`src/rtl/global_params_pkg.sv`:
```
// global_params_pkg
// Shared widths and word/address types for the ML datapath blocks.
// DATA_WIDTH and ADDR_WIDTH are the defaults every datapath block starts from.
// data_t is one signed activation word.
// addr_t is one buffer address.
package global_params_pkg;

  localparam int DATA_WIDTH = 16;
  localparam int ADDR_WIDTH = 4;

  typedef logic signed [DATA_WIDTH-1:0] data_t;
  typedef logic        [ADDR_WIDTH-1:0] addr_t;

endpackage : global_params_pkg

```
`src/rtl/input_buffer_mem.sv`:
```
// input_buffer_mem
// Register array that holds the input activations. It has one synchronous
// write port, and reset clears every entry. A combinational read tap lets the
// parent register the read result itself.
// Ports:
//   clk     rising-edge clock
//   rst     synchronous active-high clear of all entries
//   wr_en   write strobe; the parent has already range-qualified it
//   wr_addr write address
//   wr_data word to store
//   rd_addr tap address
//   rd_tap  current contents of rd_addr, or 0 when rd_addr >= DEPTH
module input_buffer_mem
  import global_params_pkg::*;
#(
  parameter int DATA_WIDTH = global_params_pkg::DATA_WIDTH,
  parameter int ADDR_WIDTH = global_params_pkg::ADDR_WIDTH,
  parameter int DEPTH      = 2 ** ADDR_WIDTH
) (
  input  logic                         clk,
  input  logic                         rst,
  input  logic                         wr_en,
  input  logic        [ADDR_WIDTH-1:0] wr_addr,
  input  logic signed [DATA_WIDTH-1:0] wr_data,
  input  logic        [ADDR_WIDTH-1:0] rd_addr,
  output logic signed [DATA_WIDTH-1:0] rd_tap
);

  // The zero initialiser makes power-up contents match the post-reset state.
  logic signed [DATA_WIDTH-1:0] mem [DEPTH] = '{default: '0};

  always_ff @(posedge clk) begin
    if (rst) begin
      for (int i = 0; i < DEPTH; i++) begin
        mem[i] <= '0;
      end
    end else if (wr_en) begin
      mem[wr_addr] <= wr_data;
    end
  end

  // Guard the index so that a short array, where DEPTH < 2**ADDR_WIDTH,
  // never yields X.
  always_comb begin
    rd_tap = '0;
    if (int'(rd_addr) < DEPTH) begin
      rd_tap = mem[rd_addr];
    end
  end

endmodule : input_buffer_mem

```
`src/rtl/input_buffer.sv`:
```
// input_buffer
// Dual-port scratch buffer of signed input activations. The input loader
// writes it and the compute array reads it. Reads are registered with
// one-cycle latency. When a read and a write hit the same address, the read
// returns the new data (write-first).
// Ports:
//   clk     rising-edge clock for all state
//   rst     synchronous active-high reset; clears memory and rd_data
//   wr_en   write strobe
//   rd_en   read strobe; when low, rd_data holds its value
//   wr_addr write address; writes at or beyond DEPTH are dropped
//   rd_addr read address; reads at or beyond DEPTH return 0
//   wr_data signed word to write
//   rd_data registered signed read result
module input_buffer
  import global_params_pkg::*;
#(
  parameter int DATA_WIDTH = global_params_pkg::DATA_WIDTH,
  parameter int ADDR_WIDTH = global_params_pkg::ADDR_WIDTH,
  parameter int DEPTH      = 2 ** ADDR_WIDTH
) (
  input  logic                         clk,
  input  logic                         rst,
  input  logic                         wr_en,
  input  logic                         rd_en,
  input  logic        [ADDR_WIDTH-1:0] wr_addr,
  input  logic        [ADDR_WIDTH-1:0] rd_addr,
  input  logic signed [DATA_WIDTH-1:0] wr_data,
  output logic signed [DATA_WIDTH-1:0] rd_data = '0
);

  logic                         wr_in_range;
  logic                         rd_in_range;
  logic                         wr_go;
  logic                         collide;
  logic signed [DATA_WIDTH-1:0] rd_tap;
  logic signed [DATA_WIDTH-1:0] rd_next;

  assign wr_in_range = int'(wr_addr) < DEPTH;
  assign rd_in_range = int'(rd_addr) < DEPTH;
  assign wr_go       = wr_en && wr_in_range;
  // A write to the address being read wins. Because wr_go is range-qualified,
  // an out-of-range read can never take forwarded data.
  assign collide     = wr_go && (wr_addr == rd_addr);

  input_buffer_mem #(
    .DATA_WIDTH(DATA_WIDTH),
    .ADDR_WIDTH(ADDR_WIDTH),
    .DEPTH     (DEPTH)
  ) u_mem (
    .clk    (clk),
    .rst    (rst),
    .wr_en  (wr_go),
    .wr_addr(wr_addr),
    .wr_data(wr_data),
    .rd_addr(rd_addr),
    .rd_tap (rd_tap)
  );

  always_comb begin
    rd_next = rd_tap;
    if (!rd_in_range) begin
      rd_next = '0;
    end else if (collide) begin
      rd_next = wr_data;
    end
  end

  always_ff @(posedge clk) begin
    if (rst) begin
      rd_data <= '0;
    end else if (rd_en) begin
      rd_data <= rd_next;
    end
  end

endmodule : input_buffer

```
`config.mk`:
```
export PLATFORM = asap7
export DESIGN_NAME = input_buffer
export DESIGN_NICKNAME = d
export VERILOG_FILES = /design/src/rtl/global_params_pkg.sv /design/src/rtl/input_buffer_mem.sv /design/src/rtl/input_buffer.sv
export SDC_FILE = /design/constraint.sdc
export NUM_CORES = 1
export LEC_CHECK = 0
export ABC_CLOCK_PERIOD_IN_PS = 240
export BUFFER_PORTS_ARGS = -buffer_cell BUFx2_ASAP7_75t_R
export CORE_MARGIN = 1.5
export CORE_UTILIZATION = 30
export CORNER = BC
export DETAILED_ROUTE_END_ITERATION = 8
export PLACE_DENSITY = 0.49
export SYNTH_ARGS = -nofsm -noshare
export SYNTH_HDL_FRONTEND = slang
export SYNTH_SLANG_ARGS = --single-unit
```
`constraint.sdc`:
```
# times in ps, capacitances in fF
create_clock -name clk -period 240 [get_ports clk]
set_clock_uncertainty 20 [all_clocks]
set_input_delay 24 -clock clk [delete_from_list [all_inputs] [get_ports clk]]
set_output_delay 24 -clock clk [all_outputs]
set_load 10 [all_outputs]
```
# After elaboration in Yosys (flattened, before gate mapping)
# Memory sizes are Yosys's and may differ from the RTL's. A register that Yosys moved wholly into a read port is not among the register bits.
# Cells that the tools add are included.
# totals
latch_bits	0
regBits	0
input_bits	28
n_memories	1
mem_bits_ro	0
mem_bits_rw	256
output_inout_bits	16
# op_classes
div	0
magnitude_cmp	0
n_mux	8
multipliers	0
addsub	0
shift	0
n_reduce_logical	1
n_bitwise	0
n_eq_ne	0
# memory_table
memory	depth	width	read_ports	rd_clocked_by_memory_dff	wr	line	text
u_mem.mem	16	16	1	1	16	input_buffer_mem.sv:30	logic signed [DATA_WIDTH-1:0] mem [DEPTH] = '{default: '0};
# ops
op	count
$mux 16	1
$reduce_or 16->1	1
$mux 1	6
$mux 4	1

# Depth between registers and ports, before layout
# Gate-level depths: netlist of run 1.
# depth
word_depth	5
ltp_mapped	8
mapped_depth_nobuf	5

# Modules after synthesis
# From an unflattened synthesis of run 1, not the netlist that was laid out.
# unflattened
hier_cells	1612
hier_area_um2	207.021
# modules_own_cells
module	seq_area_each_um2	area_per_inst_um2	cells_each	instances
input_buffer_mem	74.650	192.631	1493	1
input_buffer	4.666	14.390	119	1

# Worst setup path before layout of run 1
# OpenSTA, ideal clock, no wires.
# synth_path
path_kind	input to register
startpoint	in rd_addr[3]
endpoint	reg rd_data[10], read port of u_mem.mem
arrival_ps	177.6
slack_ps	27.2
cell_stages	8
path_cell_list	BUFx4f -> XOR2x2 -> OR3x1 -> OR4x1 -> BUFx6f -> NAND2x2 -> BUFx12f -> OA31x2
# synth_rtl
element	line	text
from (decl)	input_buffer.sv:27	input logic [ADDR_WIDTH-1:0] rd_addr,
to (decl)	input_buffer.sv:29	output logic signed [DATA_WIDTH-1:0] rd_data = '0

# Worst setup path in the final report of run 1
# layout_path
startpoint	reg rd_data[2], read port of u_mem.mem
endpoint	out rd_data[2]
# No word-level cell between the ends.

==> flow_results.org, run 1 <==
** Die
- The die covers 818 sq um.
- 44 I/O pins were placed.
- The die is 28.6 um wide.
- Rows :: 94
- Chip Height :: between 20 and 30 um
- Core region area :: approximately 650 sq um
- For this configuration, the core starts out at a cell density of 0.303.

** STA
- Max-slew violations :: 0
- For the pin with the worst max-slew slack, the measured transition is about 210 ps.
- For the final routed database, the setup TNS stands at 0 ps.
- For the finished layout, the period the worst path requires is about 190 ps.
- Maximum frequency from static timing analysis :: 5290 MHz
- Setup violations remaining at the end of the flow were counted as 0.
- Setup repair after global routing missed its margin :: false
- The count of endpoints failing hold in the final timing report came to 0.
- In this run the tightest slew margin relative to its limit is 0.344.
- Dividing the final minimum period by the clock period gives 0.788.

** Synth
- Yosys warning total :: 1
- Fraction of the yosys area taken by sequential cells :: 0.404
- Counting flops and latches in the post-synthesis netlist gives 272.
- After technology mapping, the gate count stands at between 1k and 1.5k.
- Post-Synthesis Net Count :: 1,438
- The average instance in the mapped netlist occupies 0.139 sq um.
- Post-synth cell types :: 24
- The synthesized netlist occupies a cell area of 197 sq um.

** Layout
- Layout cell share with drive strength beyond 1 :: 0.450
- The repair_antennas step left the layout with diodes totalling 0.
- From synthesis to final layout, the design area changed by 8.66%.
- After the last flow step, the layout net total stands at 1,476.
- In the layout the commonest cells are OA21x2_ASAP7_75t_R (272), DFFHQNx1_ASAP7_75t_R (272), OAI21x1_ASAP7_75t_R (256).

** Worst hold path
- In this run the worst hold path is classified as input pin to register.
- Count of cells along the worst hold path :: 5

** Pwr
- Fraction of power consumed by the clock network :: 0.372
- Summing internal, switching and leakage power gives 3.76 mW.
- IR analysis of the VDD net gives a maximum drop of 6.63 mV.
- Of the total power, the share spent switching nets is 0.259.
- Switching component of the power :: 0.975 mW
- Part of the total power dissipated in sequential elements :: 0.480
- In this run the static leakage power is about 140 nW.
- Cell-internal power :: 2.79 mW
- Cell Pwr Density :: 17,600 nW/um^2
- Of the total power, combinational logic draws 0.148.

** Global route
- Across every metal layer, demand over resource in global routing totals 0.0702.
- Final global-route overflow total :: 0
- The number of global-route vias before repair is around 12k.
- Wire length of the first global-routing pass :: 7190 um
- Maximum number of pins on one net before global-route repair :: 69

** Clock network
- The clock net in this run drives a total of ~270 sinks.
- The number of clock buffers added by TritonCTS is 17.
- After clock tree synthesis, the clock-pin slew on the worst setup and hold paths is 13 ps.
- After clock tree synthesis, the repair step resized 0 gates.
- TritonCTS clock tree :: built
- Post-CTS timing repair inserted 0 buffers for setup.
- CTS built an H-tree with a depth of 1.
- Clock latency on the worst-skew pair, taken at its later pin, is 66 ps.
- Number of buffers between clock root and the deepest sink :: 3
- Clock root cell :: BUFx8_ASAP7_75t_R

** Critical path
- Data arrival, critical path :: 145 ps
- Start point of the critical path :: rd_data[2]$_SDFFE_PP0P_
- Along the worst path, the maximum fanout reaches 2.
- Crit start category :: register
- Data on the critical path is required at its endpoint by 196 ps.
- The worst register-to-register path ends at rd_data[11]$_SDFFE_PP0P_.
- Worst Setup EP :: rd_data[2]
- The worst setup path is captured at a primary output.
- Worst reg2reg startpoint :: u_mem.mem[5][11]$_SDFFCE_PN0P_
- Setup slack on the worst reg-to-reg path comes out at 71 ps.
- Number of cells on the worst reg-to-reg path :: 5
- The worst setup path is of the register to primary output kind.

** Drt
- The first detailed-routing pass ran for 3 iterations.
- In the routed layout, each cell is associated on average with a via count of 7.85.
- The count of nets left with antenna violations once routing finished came out at 0.
- Routed wire length per instance :: 2.90 um
- Number of design-rule violations left by the first detailed-router iteration :: 190
- Summed over all layers, the routed wires come to 4910 um.
- After detailed routing, the number of remaining DRC violations is 0.
- Across all layers, the routed design uses 13.3k vias.

** Placement
- The wire-length estimate of the detail-placed layout is 3090 um.
- The congestion estimate from routability-driven global placement came to 0.550.
- In this run the tool buffered the top-level ports with 43 buffer cells.

** Status
- Result of the run :: completed

** Flow run
- Number of max-cap violations :: 0
worst max-delay path, stage by stage (launching register included):
cell                  delay (ps)
DFFHQNx1_ASAP7_75t_R          35
INVx1_ASAP7_75t_R             14
BUFx2_ASAP7_75t_R             29
layer usage:
metal / GRT usage / vias to the layer above / share of wire / wire length, um
M2: 0.184 / 7729 / 0.46 / 2240
M5: 0.0110 / 0 / 0.022 / 106
M4: 0.0120 / 51 / 0.063 / 310
M6: 0 / 0 / 0 / 0
M3: 0.134 / 503 / 0.46 / 2250
M1: - / 5016 / - / -
M7: 0 / - / 0 / 0
worst min path at each step:
stage / end / start / slack (ps)
after global routing: rd_data[5]$_SDFFE_PP0P_ / rd_addr[1] / 5
after floorplan: u_mem.mem[0][0]$_SDFFCE_PN0P_ / u_mem.mem[0][0]$_SDFFCE_PN0P_ / 25
final: rd_data[5]$_SDFFE_PP0P_ / rd_addr[1] / 7
after detailed placement: u_mem.mem[10][14]$_SDFFCE_PN0P_ / u_mem.mem[10][14]$_SDFFCE_PN0P_ / 26
after global placement: u_mem.mem[10][14]$_SDFFCE_PN0P_ / u_mem.mem[10][14]$_SDFFCE_PN0P_ / 26
after CTS: u_mem.mem[9][8]$_SDFFCE_PN0P_ / wr_data[8] / 2
repair_timing:
item | CTS | global route
hold endpoints to repair | 272 | 0
endpoints found under the setup margin | 0 | 0
hold buffers | 76 | 0
sequential cells by signal (all words and copies together), names as in the netlist:
name	flops
u_mem.mem	256
rd_data	16
cell families (layout without fill, tap and decap cells):
| family | count (synthesis) | after routing | share of synthesized area |
|---|---|---|---|
| AOI/OAI and AO/OA | 752 | 752 | 0.431 |
| xor gates and xnor gates | 4 | 4 | 0.00334 |
| DFF | 272 | 272 | 0.404 |
| and+or+nand+nor | 191 | 191 | 0.0916 |
| buffers and inverters | 191 | 239 | 0.0707 |
Yosys cell counts:
cell type	instances	share of area
AO21x1_ASAP7_75t_R	128	0.057
BUFx3_ASAP7_75t_R	12	0.0053
OAI21x1_ASAP7_75t_R	256	0.15
INVx1_ASAP7_75t_R	25	0.0056
AND4x1_ASAP7_75t_R	3	0.0016
AOI22x1_ASAP7_75t_R	32	0.024
NAND2x1_ASAP7_75t_R	12	0.0053
BUFx2_ASAP7_75t_R	148	0.055
DFFHQNx1_ASAP7_75t_R	272	0.40
OA31x2_ASAP7_75t_R	32	0.036
XOR2x1_ASAP7_75t_R	1	0.00089
XOR2x2_ASAP7_75t_R	3	0.0024
NOR2x1_ASAP7_75t_R	3	0.0013
AO22x1_ASAP7_75t_R	32	0.021
OR4x1_ASAP7_75t_R	2	0.0010
BUFx12f_ASAP7_75t_R	1	0.0013
AND2x2_ASAP7_75t_R	133	0.059
OA21x2_ASAP7_75t_R	272	0.14
NAND2x2_ASAP7_75t_R	1	0.00074
NOR3x1_ASAP7_75t_R	16	0.013
AND3x1_ASAP7_75t_R	16	0.0071
OR3x1_ASAP7_75t_R	5	0.0022
BUFx6f_ASAP7_75t_R	4	0.0030
BUFx4f_ASAP7_75t_R	1	0.00059
power by group through the flow:
stage                     combinational, mW  sequential, mW  clock [mW]
final                                 0.556            1.81        1.40
after global placement                0.530            1.86           0
after detailed placement              0.531            1.86           0
after CTS                             0.558            1.81        1.42
after floorplan                       0.460            1.86           0
after global routing                  0.580            1.81        1.47
per-stage QoR:
step | worst slack [ps] | cell area, sq um | hold WS (ps) | utilization | cells
after floorplan | 27.2 | 197 | 24.9 | - | 1410
after global placement | 11.5 | 201 | 25.6 | 0.310 | 1589
after detailed placement | 13.6 | 201 | 25.6 | 0.310 | 1589
after CTS | 45.1 | 214 | 2.29 | 0.329 | 1694
after global routing | 41.4 | 214 | 5.03 | 0.329 | 1694
final | 50.9 | 214 | 7.09 | 0.329 | 1694
final cells by class:
| type | instances | area (sq um) |
|---|---|---|
| Fill cell | 2961 | 435 |
| Inverter | 25 | 1.12 |
| Clock buffer | 27 | 6.56 |
| Timing Repair Buffer | 185 | 16.1 |
| Sequential cell | 272 | 79.3 |
| Multi-Input combinational cell | 947 | 103 |
| Clock inverter | 2 | 0.248 |
| Tap cell | 236 | 6.88 |
(Power assumes the default switching activity.)
==> run 2: changes to the inputs <==
ABC_CLOCK_PERIOD_IN_PS = 190   (was 240)
clock period = 190 ps   (was 240 ps; I/O delays follow)
==> run 2 against run 1 <==
Wire length decreased by 0.73%. Global-route usage about the same. Total power rose by 29%. Worst hold slack worse by 5.1 ps. Sequential cell count stayed put. Worst setup slack lost 43 ps. Sequential power increased by 26%. Combinational power increased by 32%. Via count is 1.4% higher.
==> flow_results.org, run 2 (synthesis gave the netlist of run 1 again) <==
** Critical path
- In this run the critical register-to-register path is launched from u_mem.mem[7][0]$_SDFFCE_PN0P_.
- Crit start category :: register
- End of the worst register-to-register path :: rd_data[0]$_SDFFE_PP0P_
- Crit path max fanout :: 2
- R2R Setup Slk :: ~9.4 ps
- Required time at the endpoint of the critical path :: 151 ps
- Data on the critical path arrives at its endpoint at 143 ps.
- Counting cells, the worst reg-to-reg path comes to 6.
- Worst Setup End Kind :: primary output
- The setup path with the least slack is of type register to primary output.

** Pwr
- The share of total power dissipated in combinational logic is 0.152.
- Leakage :: 149 nW
- Dividing total power by cell area gives a power density of between 20,000 and 25,000 nW/um^2.
- Switching component of the power :: 1.26 mW
- Part of the total power dissipated in sequential elements :: 0.471
- Of the total power, the clock network draws 0.377.
- Fraction of power spent switching nets :: 0.259
- Cell-internal power :: about 3.6 mW
- IR analysis of the VDD net gives a maximum drop of 7.77 mV.

** Die
- Number of ports placed on the die boundary :: 44
- Width of the die :: 28.6 um
- Core region area :: 648 sq um
- The floorplan has 94 rows.
- The floorplan step defined a die boundary enclosing 818 sq um.
- Effective utilization at floorplan :: 0.303
- From bottom edge to top edge, the die measures 28.6 um.

** Clock network
- Total clock sinks :: 272
- CTS built an H-tree with a depth of 1.
- Counting the buffers created by CTS gives 17.
- TritonCTS built the clock tree.
- Clock tree synthesis selected as its root buffer the cell BUFx8_ASAP7_75t_R.
- The clock passes through at most 3 buffers.
- After clock tree synthesis, the clock-pin slew on the worst setup and hold paths is 14 ps.
- Clk Latency, worst-skew pair :: 68 ps

** STA
- Hold Fails Final Rpt :: 0
- Max-slew violations :: 0
- In the finished design, the share of the clock period the worst path needs comes to 0.958.
- Transition time at the pin with the least slew margin :: 168 ps
- Relative slew slack :: 0.474
- Maximum frequency from static timing analysis :: approximately 5500 MHz
- Across all hold checks on the routed design, the worst slack comes to 2.02 ps.
- For the finished layout, the period the worst path requires is roughly 180 ps.
- Final setup violation count :: 0
- Setup repair after global routing missed its margin :: false

** Worst hold path
- Worst min-delay path class :: input pin to register
- Source of the worst hold timing path :: rst
- Along the worst hold path, the cell count comes to 5.
- The path with the worst hold slack has its endpoint at u_mem.mem[9][7]$_SDFFCE_PN0P_.

** Drt
- Number of design-rule violations left by the first detailed-router iteration :: 204
- Detail Route M4 WL :: approximately 260 um
- M2 routed wirelength after detailed routing :: 2240 um
- The routed design uses 2310 um of M3 wire.
- For this block, the routed nets add up to 4870 um of wire.
- After detailed routing, the number of vias per cell comes to between 7 and 8.
- The routed layout has 13.5k vias.
- After detailed routing, the number of remaining DRC violations is 0.
- Number of iterations in the first detailed-routing pass :: 3
- After detailed routing, the average wire length per cell comes to 2.79 um.
- In this run the remaining antenna-violating nets after routing total 0.

** Layout
- Layout cell share with drive strength beyond 1 :: 0.474
- Most flops, register :: u_mem.mem
- At the end of the flow the core is filled with cells to 0.340.
- In the final layout, the multi-input gates occupy 104 sq um.
- The layout has 3,011 filler cells.
- In the layout the commonest cells are OA21x2_ASAP7_75t_R (272), DFFHQNx1_ASAP7_75t_R (272), OAI21x1_ASAP7_75t_R (256).
- Antenna fix cells :: 0
- Non-filler cells, final :: between 1.5k and 2k
- Flip-flop count of the largest register, all copies and words added :: 256
- The largest registers in the layout are u_mem.mem x256, rd_data x16.
- Summing all flip-flop and latch instances after layout gives 79.3 sq um.
- Number of nets in the layout :: 1,529
- The area growth from synthesis to layout is 12.1%.

** Global route
- Number of global-route vias before repair :: 12.2k
- M4 global-route usage :: 0.0106
- The global routing stage identified its most utilized layer as M2.
- Maximum number of pins on one net before global-route repair :: 56
- Final global-route overflow total :: 0
- In the global route stage, overall resource usage came out at 0.0704.
- Wire length of the first global-routing pass :: 7330 um
- For this run, global-route usage on M3 was measured as 0.139.
- For this run, global-route usage on M2 was measured as 0.183.

** Placement
- The congestion estimate from routability-driven global placement came to 0.547.
- Half-perimeter wire length after placement :: 3300 um
- Post-Place Cells :: around 1.6k
- IO buf count :: 43

** Status
- Result of the run :: completed

** Flow run
- Number of max-cap violations :: 0
run 2: timing repair:
item,in CTS,in global routing
setup buffers,0,0
endpoints found under the setup margin,0,2
gates resized for setup,0,2
endpoints found under the hold margin,272,0
hold buffers,85,0
run 2: layout make-up:
type                            count  share of cell area
Tap cell                          236              0.0312
Timing Repair Buffer              238               0.100
Inverter                           25             0.00516
Sequential cell                   272               0.360
Clock buffer                       27              0.0307
Clock inverter                      3             0.00245
Multi-Input combinational cell    947               0.470
run 2: how the worst max path moves through the flow:
stage | depth (start not counted) | startpoint | to
6_report | 2 | rd_data[0]$_SDFFE_PP0P_ | rd_data[0]
5_1_grt | 2 | rd_data[0]$_SDFFE_PP0P_ | rd_data[0]
4_1_cts | 2 | rd_data[7]$_SDFFE_PP0P_ | rd_data[7]
3_5_place_dp | 6 | rd_addr[0] | rd_data[11]$_SDFFE_PP0P_
3_3_place_gp | 7 | wr_addr[3] | rd_data[4]$_SDFFE_PP0P_
2_1_floorplan | 8 | wr_addr[3] | rd_data[12]$_SDFFE_PP0P_
run 2: metal layers:
layer | up-vias | part of all wire
M4 | 44 | 0.054
M7 | - | 0
M1 | 5123 | -
M2 | 7877 | 0.46
M6 | 0 | 0
M5 | 0 | 0.013
M3 | 446 | 0.47
run 2: worst max-delay path: stages (launching register included):
cell and delay [ps]:
DFFHQNx1_ASAP7_75t_R 35, INVx1_ASAP7_75t_R 12, BUFx2_ASAP7_75t_R 28
run 2: power by group through the flow:
stage,clock (mW),combinational [mW],sequential [mW]
floorplan,0,0.586,2.35
global placement,0,0.696,2.35
detailed placement,0,0.696,2.35
CTS,1.85,0.741,2.28
global route,1.90,0.770,2.28
finish,1.82,0.736,2.28
run 2: per-stage QoR:
step	setup TNS (ps)	cell area, sq um	setup WS, ps	total power [mW]
final	0	220	8.02	4.84
after global routing	0	220	0.982	4.95
after CTS	0	220	1.09	4.87
after detailed placement	-1909	207	-27.0	3.05
after global placement	-1822	207	-25.6	3.05
after floorplan	-201	198	-14.7	2.93
==> run 3: changes to the inputs <==
CTS_BUF_LIST = BUFx4_ASAP7_75t_R   (was default)
==> run 3 against run 2 <==
Worst hold slack improved by 4.7 ps. Die area unchanged. Wire length increased by 1.7%. Largest cell class unchanged.
==> flow_results.org, run 3 (synthesis gave the netlist of run 1 again) <==
** STA
- Max-slew violations :: 0
- Transition time at the pin with the least slew margin :: 133 ps
- The count of endpoints failing hold in the final timing report was 0.
- Setup repair after global routing missed its margin :: true
- Min Tclk post-route :: 185 ps
- Maximum frequency from static timing analysis :: 5420 MHz
- The worst pin sits at a relative slew slack of 0.585.
- Setup violations remaining at the end of the flow were counted as 0.
- Of the available clock period, the critical path in the final layout requires 0.972.

** Pwr
- The design draws 4.96 mW.
- Cell Pwr Density :: 22,000 nW/um^2
- Worst IR drop on VDD :: 5.62 mV
- In this run the static leakage power is ~150 nW.

** Drt
- The first detailed-routing pass ran for 3 iterations.
- Number of design-rule violations left by the first detailed-router iteration :: 204
- For this block, the routed nets add up to a little under 5000 um of wire.
- Routed wire length per instance :: 2.69 um
- Post-DRT Antenna Nets :: 0
- Detailed routing inserted a total of around 14k vias.
- Routed via count divided by cell count :: 7.53
- Detailed-route DRC error count :: 0

** Die
- Chip Height :: 28.6 um
- In this run the horizontal extent of the chip is 28.6 um.
- Rows :: 94
- Effective utilization at floorplan :: 0.303
- The region available for standard cell placement spans 648 sq um.
- Die area :: about 800 sq um
- Number of ports placed on the die boundary :: 44

** Layout
- Fill count :: 3,098
- The register with the most flip-flops in the layout has 256 of them.
- Antenna fix cells :: 0
- Most frequent cells in the layout :: OA21x2_ASAP7_75t_R (272), DFFHQNx1_ASAP7_75t_R (272), OAI21x1_ASAP7_75t_R (256)
- The largest registers in the layout are u_mem.mem x256, rd_data x16.
- Most flops, register :: u_mem.mem
- Layout cell share with drive strength beyond 1 :: 0.514
- Number of nets in the layout :: 1,591
- Layout Area Growth over Synthesis :: 14.8%
- Non-filler cells, final :: 1,839

** Clock network
- Clock root cell :: BUFx4_ASAP7_75t_R
- At the later pin of the worst-skew pair, clock insertion delay measures 76 ps.
- Cts bufs inserted :: 50
- Total clock sinks :: about 270
- After clock tree synthesis, the clock-pin slew on the worst setup and hold paths is around 13 ps.
- Number of buffers between clock root and the deepest sink :: 3
- TritonCTS built the clock tree.
- In this run the number of H-tree levels came out at 2.

** Worst hold path
- The path class of the tightest hold or removal check is input pin to register.

** Critical path
- Data arrival, critical path :: approximately 150 ps
- Worst Setup End Kind :: primary output
- The worst setup path is of the register to primary output kind.
- Crit start category :: register
- STA puts the critical path data required time at 151 ps.
- Of all nets on the critical path, the largest fanout is 2.

** Global route
- The number of global-route vias before repair is 12.6k.
- Wire length of the first global-routing pass :: 7470 um
- Entering global routing, the biggest net connects 52 pins.
- GRT Overall Usage :: 0.0723
- Final global-route overflow total :: 0

** Placement
- The wire-length estimate of the detail-placed layout is 3300 um.
- Once placement completed, the tool counted placed cells totaling 1,633.
- IO buf count :: 43
- The congestion estimate from routability-driven global placement came to 0.547.

** Flow run
- Number of max-cap violations :: 0

** Status
- Result of the run :: completed
run 3: final cells by class:
class | instances | area (sq um) | area share
Tap cell | 236 | 6.88 | 0.0305
Clock inverter | 7 | 0.423 | 0.00187
Sequential cell | 272 | 79.3 | 0.352
Timing Repair Buffer | 267 | 25.4 | 0.113
Multi-Input combinational cell | 947 | 104 | 0.459
Inverter | 25 | 1.37 | 0.00607
Clock buffer | 85 | 8.68 | 0.0384
run 3: where the power goes:
group	switching, mW	leakage (nW)	internal, mW	total [mW]
clock	0.842	6.71	1.06	1.90
combinational	0.398	101	0.372	0.771
sequential	0.0404	44.7	2.24	2.28
total	1.28	152	3.68	4.96
run 3: metrics by stage:
stage           util  cell area (sq um)  hold slack, ps  TNS (ps)  worst slack, ps
2_1_floorplan      -                198            23.3      -201            -14.7
3_3_place_gp   0.319                207            24.9     -1822            -25.6
3_5_place_dp   0.319                207            25.4     -1909            -27.0
4_1_cts        0.346                225          0.0334    -0.659           -0.659
5_1_grt        0.348                226           0.467     -31.5            -6.30
6_report       0.348                226            6.72         0             5.38
run 3: final timing paths:
path | endpoint | cells past startpoint | slack (ps) | from
max | rd_data[7] | 2 | 5 | rd_data[7]$_SDFFE_PP0P_
min | u_mem.mem[5][13]$_SDFFCE_PN0P_ | 6 | 7 | wr_addr[2]
max reg2reg | rd_data[0]$_SDFFE_PP0P_ | 6 | 11 | u_mem.mem[7][0]$_SDFFCE_PN0P_
min reg2reg | u_mem.mem[7][5]$_SDFFCE_PN0P_ | 2 | 26 | u_mem.mem[7][5]$_SDFFCE_PN0P_
run 3: critical path: stages, from the launching register on:
cell,delay [ps]
DFFHQNx1_ASAP7_75t_R,39
INVx2_ASAP7_75t_R,11
BUFx6f_ASAP7_75t_R,17
run 3: layer usage:
layer  vias to the layer above  global-route usage  routed length, um
M6                           0                   0                  0
M1                        5276                   -                  -
M5                           0              0.0121                 98
M4                          83              0.0177                295
M7                           -                   0                  0
M3                         490               0.140               2320
M2                        7992               0.182               2240
run 3: timing repair:
item	in CTS	in global routing
gates resized for setup	42	22
hold buffers	106	3
endpoints found under the setup margin	16	16
setup buffers	0	5
hold endpoints to repair	272	6
